**config.mk**
```make
export PLATFORM = asap7
export DESIGN_NAME = spm_seq_ctrl
export DESIGN_NICKNAME = d
export VERILOG_FILES = /design/src/rtl/spm_pkg.sv /design/src/rtl/spm_shift_counter.sv /design/src/rtl/spm_seq_ctrl.sv
export SDC_FILE = /design/constraint.sdc
export NUM_CORES = 1
export LEC_CHECK = 0
export BUFFER_PORTS_ARGS = -buffer_cell BUFx2_ASAP7_75t_R
export CORE_MARGIN = 2
export CORE_UTILIZATION = 55
export CORNER = BC
export CTS_BUF_LIST = BUFx8_ASAP7_75t_R
export DETAILED_ROUTE_END_ITERATION = 10
export HOLD_SLACK_MARGIN = 8.0
export PLACE_DENSITY = 0.85
export SYNTH_ARGS = -nofsm -noshare
export SYNTH_HDL_FRONTEND = slang
export SYNTH_SLANG_ARGS = --single-unit
```
**constraint.sdc**
```tcl
# times in ps, capacitances in fF
create_clock -name clk -period 280 [get_ports clk]
set_input_delay 28 -clock clk [delete_from_list [all_inputs] [get_ports clk]]
set_output_delay 28 -clock clk [all_outputs]
set_load 0.5 [all_outputs]
```
**src/rtl/spm_pkg.sv**
```systemverilog
// Shared state encoding and operand-length clamp for the SPM sequencing controller.
package spm_pkg;

    typedef enum logic [1:0] {
        S_IDLE = 2'd0,
        S_LOAD = 2'd1,
        S_MUL  = 2'd2,
        S_DONE = 2'd3
    } spm_state_e;

    // A zero or oversized length selects the full operand width.
    function automatic int unsigned spm_clamp_len(input int unsigned len, input int unsigned width);
        return ((len == 0) || (len > width)) ? width : len;
    endfunction

endpackage

```
**src/rtl/spm_shift_counter.sv**
```systemverilog
// Shift-cycle up-counter with synchronous clear/enable and terminal compare at 2*len-1.
module spm_shift_counter #(
    parameter int unsigned LEN_W = 6,
    parameter int unsigned CNT_W = 6
) (
    input  logic             clk,
    input  logic             rst,
    input  logic             i_clr,
    input  logic             i_en,
    input  logic [LEN_W-1:0] i_len,
    output logic [CNT_W-1:0] o_count,
    output logic             o_tc
);

    logic [CNT_W-1:0] r_count;
    logic [LEN_W:0]   w_last_full;
    logic [CNT_W-1:0] w_last;

    // len >= 1 always, so 2*len-1 never underflows and fits in CNT_W bits.
    assign w_last_full = {i_len, 1'b0} - (LEN_W+1)'(1);
    assign w_last      = CNT_W'(w_last_full);
    assign o_tc        = (r_count == w_last);
    assign o_count     = r_count;

    always_ff @(posedge clk or posedge rst) begin
        if (rst) begin
            r_count <= '0;
        end else if (i_clr) begin
            r_count <= '0;
        end else if (i_en) begin
            r_count <= r_count + CNT_W'(1);
        end
    end

endmodule

```
**src/rtl/spm_seq_ctrl.sv**
```systemverilog
// Sequencing controller for the serial-parallel multiplier: command accept, 2*Leff
// shift cycles, product capture and result handshake, with synchronous abort.
module spm_seq_ctrl
    import spm_pkg::*;
#(
    parameter int unsigned WIDTH = 32,
    parameter int unsigned LEN_W = $clog2(WIDTH + 1),
    parameter int unsigned CNT_W = $clog2(2 * WIDTH)
) (
    input  logic             clk,
    input  logic             rst,
    input  logic             in_valid,
    output logic             in_ready,
    input  logic [LEN_W-1:0] op_len,
    input  logic             abort,
    output logic             ld,
    output logic             clr,
    output logic             shift,
    output logic             cap,
    output logic [CNT_W-1:0] bit_idx,
    output logic             busy,
    output logic             out_valid,
    input  logic             out_ready
);

    spm_state_e       r_state;
    spm_state_e       w_next;
    logic [LEN_W-1:0] r_leff;
    logic [CNT_W-1:0] w_cnt;
    logic             w_tc;
    logic             w_accept;
    logic             w_cnt_clr;
    logic             w_cnt_en;

    assign w_accept  = (r_state == S_IDLE) && in_valid && !abort;
    assign w_cnt_clr = (r_state == S_LOAD);
    // Holding at the terminal value keeps the counter from ever wrapping.
    assign w_cnt_en  = (r_state == S_MUL) && !w_tc && !abort;

    always_ff @(posedge clk or posedge rst) begin
        if (rst) begin
            r_state <= S_IDLE;
        end else begin
            r_state <= w_next;
        end
    end

    always_ff @(posedge clk or posedge rst) begin
        if (rst) begin
            r_leff <= LEN_W'(WIDTH);
        end else if (w_accept) begin
            r_leff <= LEN_W'(spm_clamp_len(32'(op_len), WIDTH));
        end
    end

    spm_shift_counter #(
        .LEN_W (LEN_W),
        .CNT_W (CNT_W)
    ) u_cnt (
        .clk     (clk),
        .rst     (rst),
        .i_clr   (w_cnt_clr),
        .i_en    (w_cnt_en),
        .i_len   (r_leff),
        .o_count (w_cnt),
        .o_tc    (w_tc)
    );

    always_comb begin
        w_next = r_state;
        unique case (r_state)
            S_IDLE: if (w_accept) w_next = S_LOAD;
            S_LOAD: w_next = abort ? S_IDLE : S_MUL;
            S_MUL:  begin
                if (abort)     w_next = S_IDLE;
                else if (w_tc) w_next = S_DONE;
            end
            S_DONE: if (abort || out_ready) w_next = S_IDLE;
            default: w_next = S_IDLE;
        endcase
    end

    always_comb begin
        in_ready  = (r_state == S_IDLE) && !abort;
        ld        = (r_state == S_LOAD) && !abort;
        clr       = (r_state == S_LOAD) && !abort;
        shift     = (r_state == S_MUL) && !abort;
        cap       = (r_state == S_MUL) && w_tc && !abort;
        out_valid = (r_state == S_DONE) && !abort;
        busy      = (r_state == S_LOAD) || (r_state == S_MUL);
        bit_idx   = (r_state == S_MUL) ? w_cnt : '0;
    end

endmodule

```
* Word level (Yosys, flattened, before mapping) *
Cells that the tools add are included.

word-level totals
  register bits after elaboration = 13
  bits of input ports = 11
  logic and storage cells = 42

cells by class
  add/sub/neg operators = 2
  order comparisons = 1
  eq/ne operators = 7
  mux-type cells = 10
  reduce and logical (&&, ||, !) cells = 19

operators with widths
  cell                 count
  $mux 6               3
  $logic_and 1x1->1    10
  $mux 2               5
  $pmux 2 s4           1
  $add 6x1->6 const B  1
  $eq 6x6->1           1
  $gt 6x6->1 const B   1
  $logic_not 6->1      1
  $sub 6x1->6 const B  1
  $mux 5               1
  $eq 2x2->1 const B   2
  $ne 2x2->1 const B   2
  $logic_or 1x1->1     3
  $ne 3x3->1 const B   1
  $reduce_and 3->1     1
  $eq 2x1->1 const B   1
  $logic_not 1->1      2
  $logic_not 2->1      1
  $reduce_bool 2->1    1

* Depth between registers and ports, before layout *
Gate-level depths: netlist of run 1.

  depth in word-level cells = 7
  mapped depth = 7
  gate-level depth less buffers = 6

* By module *
A second synthesis of run 1 with hierarchy kept.

second synthesis, totals
  cells, all modules = 109
  area, all modules = 13.734 um^2

by module, submodules not included
  module             instances  cells an instance  area an instance (um^2)  seq. area each (um^2)
  spm_seq_ctrl       1          62                 7.509                    3.033
  spm_shift_counter  1          47                 6.226                    2.274

* Worst setup path after synthesis of run 1 *
OpenSTA, ideal clock, no wires.

  path type = register to output
  start point = reg u_cnt.r_count[4], in the netlist u_cnt.o_count[4]
  end point = out cap
  arrival time = 177.3 ps
  required time = 252.0 ps
  path slack = 74.7 ps
  cell stages (with the launch flop) = 7
  buffers on the path = 1
  path through = DFFASRHQNx1 > XOR2x2 > XNOR2x2 > AND4x1 > OA21x2 > BUFx3 > AND2x2

on the way
  longest elaborated chain between the ends = 3

RTL lines
  what                             line                     RTL
  from (decl)                      spm_shift_counter.sv:15  logic [CNT_W-1:0] r_count;
  from (signal assigned)           spm_shift_counter.sv:31  r_count <= r_count + CNT_W'(1);
  $eq 6x6->1                       spm_shift_counter.sv:22  assign o_tc = (r_count == w_last);
  $logic_and 1x1->1 (2 in series)  spm_seq_ctrl.sv:88       cap = (r_state == S_MUL) && w_tc && !abort;
  to (decl)                        spm_seq_ctrl.sv:19       output logic cap,

Every way passes these cells.

* Worst setup path in the final report of run 1 *
  start point = reg u_cnt.r_count[2], in the netlist u_cnt.o_count[2]
  end point = out cap

Same word-level chain as after synthesis.

==> results of run 1 <==
-- cell families (layout without fill, tap and decap cells) --
family / after synthesis / after routing / synth area share, %
buf+inv: 19 / 42 / 8.467
xor+xnor: 7 / 7 / 8.810
flops: 13 / 13 / 38.67
other cells: 1 / 13 / 0.3432
compound gates: 22 / 22 / 18.54
simple gates: 36 / 36 / 25.17
-- cell usage in the layout, fill, tap and decap left out --
master and count:
AOI21x1 1, OA21x2 1, XNOR2x2 3, OA211x2 7
OAI21x1 5, BUFx8 3, INVx1 15, AO32x1 1
AO21x2 1, INVx4 1, AO21x1 6, BUFx2 23
OR3x1 5, TIEHIx1 13, OR2x2 2, AND2x2 3
XOR2x2 4, NOR2x1 6, AND4x1 3, NAND2x1 5
DFFASRHQNx1 13, AND3x1 11, OR4x1 1
-- synthesized netlist by cell type, drive strengths merged --
cell	number	area share (%)
AND3	11	7.6
OR2	2	1.4
BUF	4	3.0
XOR2	4	5.0
NAND2	5	3.4
XNOR2	3	3.8
AO21	7	4.9
AND2	3	2.1
OA21	1	0.80
TIEHI	1	0.34
DFFASRHQN	13	39
OR3	5	3.4
OR4	1	0.80
AND4	3	2.4
INV	15	5.5
AO32	1	0.92
AOI21	1	0.92
NOR2	6	4.1
OA211	7	6.4
OAI21	5	4.6
-- how the worst max path moves through the flow --
stage	from	to	slack, ps	depth (start not counted)
5_1_grt	u_cnt.o_count[2]	cap	22	6
3_5_place_dp	u_cnt.o_count[2]	cap	61	6
6_report	u_cnt.o_count[2]	cap	25	6
2_1_floorplan	u_cnt.o_count[4]	cap	75	6
3_3_place_gp	u_cnt.o_count[2]	cap	65	6
4_1_cts	u_cnt.o_count[2]	cap	25	6
-- stage by stage --
step           setup slack (ps)  area (sq um)
3_3_place_gp              64.61         15.56
5_1_grt                   21.60         16.13
2_1_floorplan             74.74         13.27
6_report                  24.51         16.13
3_5_place_dp              60.87         15.56
4_1_cts                   24.87         16.13
-- power by group through the flow --
stage | clock [mW] | combinational [mW] | sequential [mW]
final | 0.0738 | 0.0575 | 0.0695
after global placement | 0 | 0.0564 | 0.0699
after floorplan | 0 | 0.0508 | 0.0673
after CTS | 0.0746 | 0.0575 | 0.0694
after detailed placement | 0 | 0.0570 | 0.0702
after global routing | 0.0773 | 0.0599 | 0.0701
-- worst max-delay path: stages, from the launching register on --
cell and delay (ps):
DFFASRHQNx1 56, XOR2x2 31, XNOR2x2 20, AND4x1 23, OA21x2 31, AND2x2 19
BUFx2 12
-- state kept, by name, summed over array words and instances (netlist names) --
name           count
u_cnt.o_count      6
r_leff             5
r_state            2
-- cell type report --
class,count,area (sq um)
clock buffer,3,0.5249
clock inverter,1,0.04374
fill,112,5.686
inverter,15,0.6998
multi-input combinational,65,6.692
sequential,13,4.928
tap,34,0.9914
tie,13,0.5686
timing repair buffer,23,1.677
-- per-layer routing --
layer / share of wire (%) / global-route usage, % / vias to the layer above
M1: - / - / 385
M4: 11 / 1.888 / 13
M7: 0 / 0 / -
M6: 0 / 0 / 0
M3: 49 / 8.900 / 62
M2: 36 / 8.676 / 513
M5: 3.7 / 1.487 / 0
==> impl_metrics.tcl, run 1 <==
set metrics [dict create \
    cts_setup_buffers 0 \
    clk_latency_ps 33 \
    holdBufCountCts 0 \
    routed-via-count 973 \
    area_delta_synth_final_pct 26.54 \
    vias_per_cell 5.826 \
    syn_avg_cell_area_sq_um 0.1300 \
    tightest_slew_ps 81.12 \
    cts.path.max_buffers 2 \
    die_y_microns 8.813 \
    first_iter_violations 36 \
    stdcell_count 167 \
    firstDrtPassIters 2 \
    p_int_mw 0.1394 \
    crit_path_end_kind "output pin" \
    portBuffers 23 \
    path_clk_slew_ps 9 \
    hold_end "r_state[0]" \
    cts_sinks 13 \
    cts_made_buffers 3 \
    dp_cells 163 \
    cts_root_buf "BUFx8" \
    critPathMaxFanout 13 \
    seq_area_frac_synth_pct 38.67 \
    drc_errors 0 \
    fin_crit_ps 255.5 \
    r2r_slack_ps 57 \
    max_clock_freq_ghz 3.914 \
    rr_worst_depth 6 \
    die_area_sq_um 77.67 \
    num_antenna_cells 0 \
    grt_pass1_vias 920 \
    r2r-start "r_state[0]" \
    post-route-util_pct 73.93 \
    dr_wl_m3_microns 134 \
    maxCapViolations 0 \
    critPathKind "reg2out" \
    p_per_area_nw_per_um2 12460 \
    synthCells 98 \
    hold_viol_final 0 \
    hp-class "in2reg" \
    p_total_mw 0.2008 \
    hp-start "in_valid" \
    p_sw_mw 0.06148 \
    drive_above_1_share_pct 36.09 \
    ir_worst_vdd_v 0.004473 \
    tns_ps 0 \
    cp.required_ps 252 \
    initial_core_util_pct 58.42 \
    finalClockSkew_ps 0.9992 \
    power_leakage_nw 8.511 \
    period_share_pct 91.25 \
    track_usage_pct 4.320 \
    setup_violations 0 \
    reg2reg_to "u_cnt.o_count[5]" \
    cts_tree "done" \
    grt_max_degree 14 \
    min_path_cells 2 \
    wl_m2_microns 99 \
    pwr-share-comb_pct 28.6 \
    cp-start-kind "flip-flop" \
    netlist_area_sq_um 12.74 \
    avgRoutedWirePerCell_microns 1.635 \
    grt-ovfl-total 0 \
    arrival_ps 227 \
    pwr-share-seq_pct 34.6 \
    dp_hpwl_microns 218.6 \
    num_io_pins 24 \
    gp_congestion 0.4968 \
    grt_first_pass_wirelength_microns 432 \
    core-area_sq_um 21.81 \
    status "finished, final reports clean" \
    fp.dieW_microns 8.813 \
    hold_slack_ps 11.03 \
    row_count 17 \
    cts.repair.resized 0 \
    ys_warn_count 1 \
    nets 145 \
    wl_m4_microns 29 \
    synth-seq-cells 13 \
    slew_violations 0 \
    wirelength_microns 273 \
    swShare_pct 30.61 \
    cts_max_level 1 \
    rsz0062_at_grt "no" \
    antenna_left 0 \
    p_clk_share_pct 36.8 \
    synth.distinct_cells 24 \
    max_slew_margin_pct 74.65 \
]
(Power assumes the default switching activity.)
==> inputs of run 2 (changes only) <==
--- a/config.mk
+++ b/config.mk
@@ -7,12 +7,13 @@
 export LEC_CHECK = 0
 export BUFFER_PORTS_ARGS = -buffer_cell BUFx2_ASAP7_75t_R
 export CORE_MARGIN = 2
-export CORE_UTILIZATION = 55
+export CORE_UTILIZATION = 53
 export CORNER = BC
-export CTS_BUF_LIST = BUFx8_ASAP7_75t_R
+export CTS_BUF_LIST = BUFx4_ASAP7_75t_R BUFx8_ASAP7_75t_R BUFx16f_ASAP7_75t_R
 export DETAILED_ROUTE_END_ITERATION = 10
 export HOLD_SLACK_MARGIN = 8.0
-export PLACE_DENSITY = 0.85
+export PLACE_DENSITY = 0.83
+export SLEW_MARGIN = 25
 export SYNTH_ARGS = -nofsm -noshare
 export SYNTH_HDL_FRONTEND = slang
 export SYNTH_SLANG_ARGS = --single-unit
==> run 2 against run 1 <==
  * Global-route usage decreased by 0.26 points
  * Flip-flop and latch count unchanged
  * Register-to-register slack about the same
  * Critical path type unchanged
  * Largest power group is now registers
  * Highest routed layer unchanged
==> impl_metrics.tcl, run 2 (same netlist as run 1, synthesis figures left out) <==
set metrics [dict create \
    status "finished, final reports clean" \
    grt_pass1_vias 896 \
    firstDrtPassIters 2 \
    cts_root_buf "BUFx4" \
    max_clock_freq_ghz 3.918 \
    gp_congestion 0.4860 \
    drc_errors 0 \
    max_slew_margin_pct 75.43 \
    regArea_sq_um 4.928 \
    finalClockSkew_ps 1.183 \
    critPathMaxFanout 13 \
    rsz0062_at_grt "no" \
    tns_ps 0 \
    fp.dieW_microns 8.903 \
    num_antenna_cells 0 \
    r2r-start "r_state[0]" \
    die_y_microns 8.903 \
    wirelength_microns 260 \
    avgRoutedWirePerCell_microns 1.538 \
    slew_violations 0 \
    portBuffers 23 \
    multi_input_area_sq_um 6.692 \
    cts_sinks 13 \
    dp_hpwl_microns 212.3 \
    p_per_area_nw_per_um2 11410 \
    arrival_ps 227 \
    grt_max_degree 14 \
    path_clk_slew_ps 13 \
    p_clk_share_pct 31.0 \
    first_iter_violations 12 \
    critPathKind "reg2out" \
    ir_worst_vdd_v 0.003380 \
    row_count 17 \
    tightest_slew_ps 78.64 \
    core-area_sq_um 22.06 \
    p_sw_mw 0.05956 \
    hp-class "in2reg" \
    cts.path.max_buffers 2 \
    cts_tree "done" \
    path_cells "XOR2x2 -> XNOR2x2 -> AND4x1 -> OA21x2 -> AND2x2 -> BUFx2" \
    p_total_mw 0.1839 \
    pwr-share-seq_pct 37.6 \
    initial_core_util_pct 57.77 \
    drive_above_1_share_pct 37.78 \
    cp-start-kind "flip-flop" \
    fin_crit_ps 255.2 \
    holdBufCountCts 2 \
    nets 147 \
    layout_common_cells "BUFx2, INVx1, DFFASRHQNx1, TIEHIx1, AND3x1" \
    grt-ovfl-total 0 \
    vias_per_cell 5.740 \
    clk_latency_ps 37 \
    track_usage_pct 4.060 \
    cpPeakStageDelay_ps 55 \
    die_area_sq_um 79.26 \
    pwr-share-comb_pct 31.4 \
    swShare_pct 32.39 \
    fillCellCount 125 \
    routed-via-count 970 \
    cts_max_level 1 \
    critPathBufInv 1 \
    setup_violations 0 \
    crit_path_end_kind "output pin" \
    antenna_left 0 \
    hold_viol_final 0 \
    maxCapViolations 0 \
    cts_made_buffers 3 \
    layout_commonest_cell "BUFx2" \
    num_io_pins 24 \
    hp-start "op_len[3]" \
    grt_first_pass_wirelength_microns 410 \
    power_leakage_nw 8.429 \
    p_int_mw 0.1243 \
    cpLargestDelayFamily "flip-flops" \
    period_share_pct 91.15 \
    cts_setup_buffers 0 \
    area_delta_synth_final_pct 26.43 \
    cp.required_ps 252 \
    r2r_slack_ps 57 \
    cts.repair.resized 0 \
    largest_reg_flops 6 \
    cp_slowest_cell "DFFASRHQNx1" \
    worstSetupStartpoint "u_cnt.o_count[2]" \
]
run 2: cell count changes in the layout (fill, tap and decap cells not counted):
| cell | change |
|---|---|
| BUFx8 | -3 |
| BUFx4 | +4 |
| INVx1 | -1 |
| BUFx2 | +2 |
run 2: path summary, 6_finish.rpt:
kind	end	depth (start not counted)
worst max register to register	u_cnt.o_count[5]	6
worst min-delay path	r_leff[3]	3
worst max-delay path	cap	6
min in group asynchronous	u_cnt.o_count[4]	3
max in group asynchronous	r_leff[0]	3
worst min register to register	r_leff[4]	2
run 2: worst register-to-register path: stages, from the launching register on:
cell,delay [ps]
DFFASRHQNx1,70
INVx4,12
OR4x1,34
OR3x1,31
OR3x1,29
OA211x2,25
AO21x2,18
run 2: layout make-up:
type                    count  area share (%)
clock buffers               4           2.534
flip-flops and latches     13           30.59
tie cells                  13           3.529
repair buffers             25           11.31
well taps                  34           6.154
multi-input cells          65           41.54
inverters                  15           4.344
run 2: layer usage:
metal,global-route usage (%),routed length (microns)
M4,2.447,35
M6,0,0
M7,0,0
M2,8.151,92
M3,7.907,124
M5,1.318,7
run 2: power by group through the flow:
| stage | combinational, mW | clock, mW | sequential (mW) |
|---|---|---|---|
| floorplan | 0.0508 | 0 | 0.0673 |
| global placement | 0.0566 | 0 | 0.0700 |
| detailed placement | 0.0571 | 0 | 0.0703 |
| CTS | 0.0578 | 0.0568 | 0.0692 |
| global route | 0.0599 | 0.0586 | 0.0701 |
| finish | 0.0577 | 0.0570 | 0.0692 |
run 2: per-stage QoR:
stage / setup WS, ps / cells / hold WS [ps] / utilization, % / cell area, sq um
2_1_floorplan: 74.74 / 110 / 29.97 / - / 13.27
3_3_place_gp: 62.18 / 163 / 45.35 / 70.52 / 15.56
3_5_place_dp: 60.56 / 163 / 45.50 / 70.52 / 15.56
4_1_cts: 25.01 / 169 / 11.82 / 73.03 / 16.11
5_1_grt: 20.31 / 169 / 11.39 / 73.03 / 16.11
6_report: 24.77 / 169 / 11.72 / 73.03 / 16.11
==> inputs of run 3 (changes only) <==
--- a/config.mk
+++ b/config.mk
@@ -6,13 +6,15 @@
 export NUM_CORES = 1
 export LEC_CHECK = 0
 export BUFFER_PORTS_ARGS = -buffer_cell BUFx2_ASAP7_75t_R
+export CELL_PAD_IN_SITES_DETAIL_PLACEMENT = 1
+export CELL_PAD_IN_SITES_GLOBAL_PLACEMENT = 2
 export CORE_MARGIN = 2
-export CORE_UTILIZATION = 53
+export CORE_UTILIZATION = 33
 export CORNER = BC
 export CTS_BUF_LIST = BUFx4_ASAP7_75t_R BUFx8_ASAP7_75t_R BUFx16f_ASAP7_75t_R
 export DETAILED_ROUTE_END_ITERATION = 10
 export HOLD_SLACK_MARGIN = 8.0
-export PLACE_DENSITY = 0.83
+export PLACE_DENSITY = 0.81
 export SLEW_MARGIN = 25
 export SYNTH_ARGS = -nofsm -noshare
 export SYNTH_HDL_FRONTEND = slang
==> run 3 against run 2 <==
  * Worst hold slack got worse by 3.6 ps
  * Highest routed layer unchanged
  * Largest cell class unchanged
  * Fmax shrank 0.13%
  * Die area up 32%
  * Via count up 0.52%
  * Final cell count grew 5.3%
  * Register-to-register slack is essentially flat
  * Sequential share of layout area is 0.41 points lower
  * Global-route usage is 0.42 points lower
  * Clock skew increased by 0.36 ps
  * First-iteration DRC count up 83%
  * Total power is 0.17% higher
  * Clock power up 1%
==> impl_metrics.tcl, run 3 (same netlist as run 1, synthesis figures left out) <==
set metrics [dict create \
    status "finished, final reports clean" \
    setup_slack_ps 24.44 \
    largest_reg_flops 6 \
    grt-ovfl-total 0 \
    stdcell_count 178 \
    tns_ps 0 \
    firstDrtPassIters 2 \
    dr_wl_m3_microns 140 \
    avgRoutedWirePerCell_microns 1.640 \
    cts_sinks 13 \
    wl_m2_microns 117 \
    tightest_slew_ps 82.38 \
    max_slew_margin_pct 74.26 \
    reg2reg_to "u_cnt.o_count[5]" \
    fin_crit_ps 255.6 \
    layout_commonest_cell "BUFx2" \
    critPathKind "reg2out" \
    first_iter_violations 22 \
    cp-start-kind "flip-flop" \
    grt_max_degree 14 \
    finalClockSkew_ps 1.542 \
    portBuffers 23 \
    vias_per_cell 5.478 \
    ir_worst_vdd_v 0.002560 \
    setup_violations 0 \
    critPathMaxFanout 13 \
    path_cells "AND4x1 -> XNOR2x2 -> AND4x1 -> OA21x2 -> AND2x2 -> BUFx2" \
    grt_first_pass_wirelength_microns 469 \
    period_share_pct 91.27 \
    antenna_left 0 \
    hold_viol_final 0 \
    max_clock_freq_ghz 3.913 \
    clk_latency_ps 37 \
    wirelength_microns 292 \
    grt_pass1_vias 981 \
    hold_slack_ps 8.115 \
    layout_common_cells "BUFx2, INVx1, DFFASRHQNx1, TIEHIx1, AND3x1" \
    cpPeakStageDelay_ps 56 \
    cts_max_level 1 \
    routed-via-count 975 \
    r2r_slack_ps 56 \
    initial_core_util_pct 34.85 \
    fp.dieW_microns 10.21 \
    nets 146 \
    cts_tree "done" \
    crit_path_end_kind "output pin" \
    drc_errors 0 \
    core-area_sq_um 36.57 \
    p_per_area_nw_per_um2 11280 \
    power_leakage_nw 8.386 \
    track_usage_pct 3.642 \
    num_antenna_cells 0 \
    rr_worst_depth 6 \
    row_count 22 \
    dp_slack_ps 57.38 \
    dp_hpwl_microns 233.5 \
    gp_congestion 0.4847 \
    p_total_mw 0.1842 \
    critPathMostFrequentCell "AND4x1" \
    num_io_pins 24 \
    cts.repair.resized 0 \
    area_delta_synth_final_pct 28.15 \
    cts_root_buf "BUFx4" \
    rsz0062_at_grt "no" \
    wl_m4_microns 24 \
    cts_made_buffers 3 \
    die_y_microns 10.21 \
    path_clk_slew_ps 13 \
    dp_cells 173 \
    drive_above_1_share_pct 37.31 \
    slew_violations 0 \
    maxCapViolations 0 \
    arrival_ps 228 \
    hp-class "in2async" \
    cp_slowest_cell "DFFASRHQNx1" \
    cp.required_ps 252 \
    r2r-start "r_state[0]" \
    die_area_sq_um 104.3 \
    cts.path.max_buffers 2 \
]
-- run 3: cell types whose count changed in the layout (fill, tap and decap cells not counted) --
cell / delta
BUFx2: -1
-- run 3: area by class of cell --
type	count	area (sq um)
tap	44	1.283
tie	13	0.5686
clock buffer	4	0.4082
inverter	15	0.6998
multi-input combinational	65	6.692
timing repair buffer	24	1.750
fill	247	20.24
sequential	13	4.928
-- run 3: worst max-delay path by stage --
stage | startpoint | end | slack [ps] | cells after the start
after global placement | r_state[0] | u_cnt.o_count[5] | 60 | 6
after floorplan | u_cnt.o_count[4] | cap | 75 | 6
after detailed placement | r_state[0] | u_cnt.o_count[5] | 57 | 6
after CTS | r_leff[1] | cap | 22 | 6
final | r_leff[1] | cap | 24 | 6
after global routing | r_leff[1] | cap | 16 | 6
-- run 3: per-layer routing --
metal / part of all wire [%] / track usage, %
M7: 0 / 0
M6: 0 / 0
M5: 3.4 / 1.350
M4: 8.2 / 1.828
M3: 48 / 7.442
M2: 40 / 7.095
-- run 3: where the power goes --
part,internal (mW),switching [mW],leakage [nW]
Sequential,0.0567,0.0124,1.36
Combinational,0.0334,0.0242,6.72
Clock,0.0340,0.0236,0.304
-- run 3: worst max-delay path: cells and delay by family (launching register included) --
kind | cells | cell delay [ps]
flops | 1 | 56
simple gates | 3 | 68
buf+inv | 1 | 12
compound gates | 1 | 32
xor+xnor | 1 | 22
-- run 3: per-stage QoR --
stage	utilization [%]	instance area (sq um)
floorplan	-	13.27
global placement	43.34	15.85
CTS	44.66	16.33
global route	44.66	16.33
finish	44.66	16.33
detailed placement	43.34	15.85
-- run 3: repair_timing --
| action | 4_1_cts | 5_1_grt |
|---|---|---|
| hold buffers | 1 | 0 |
| endpoints found under the hold margin | 1 | 0 |
| setup buffers | 0 | 0 |
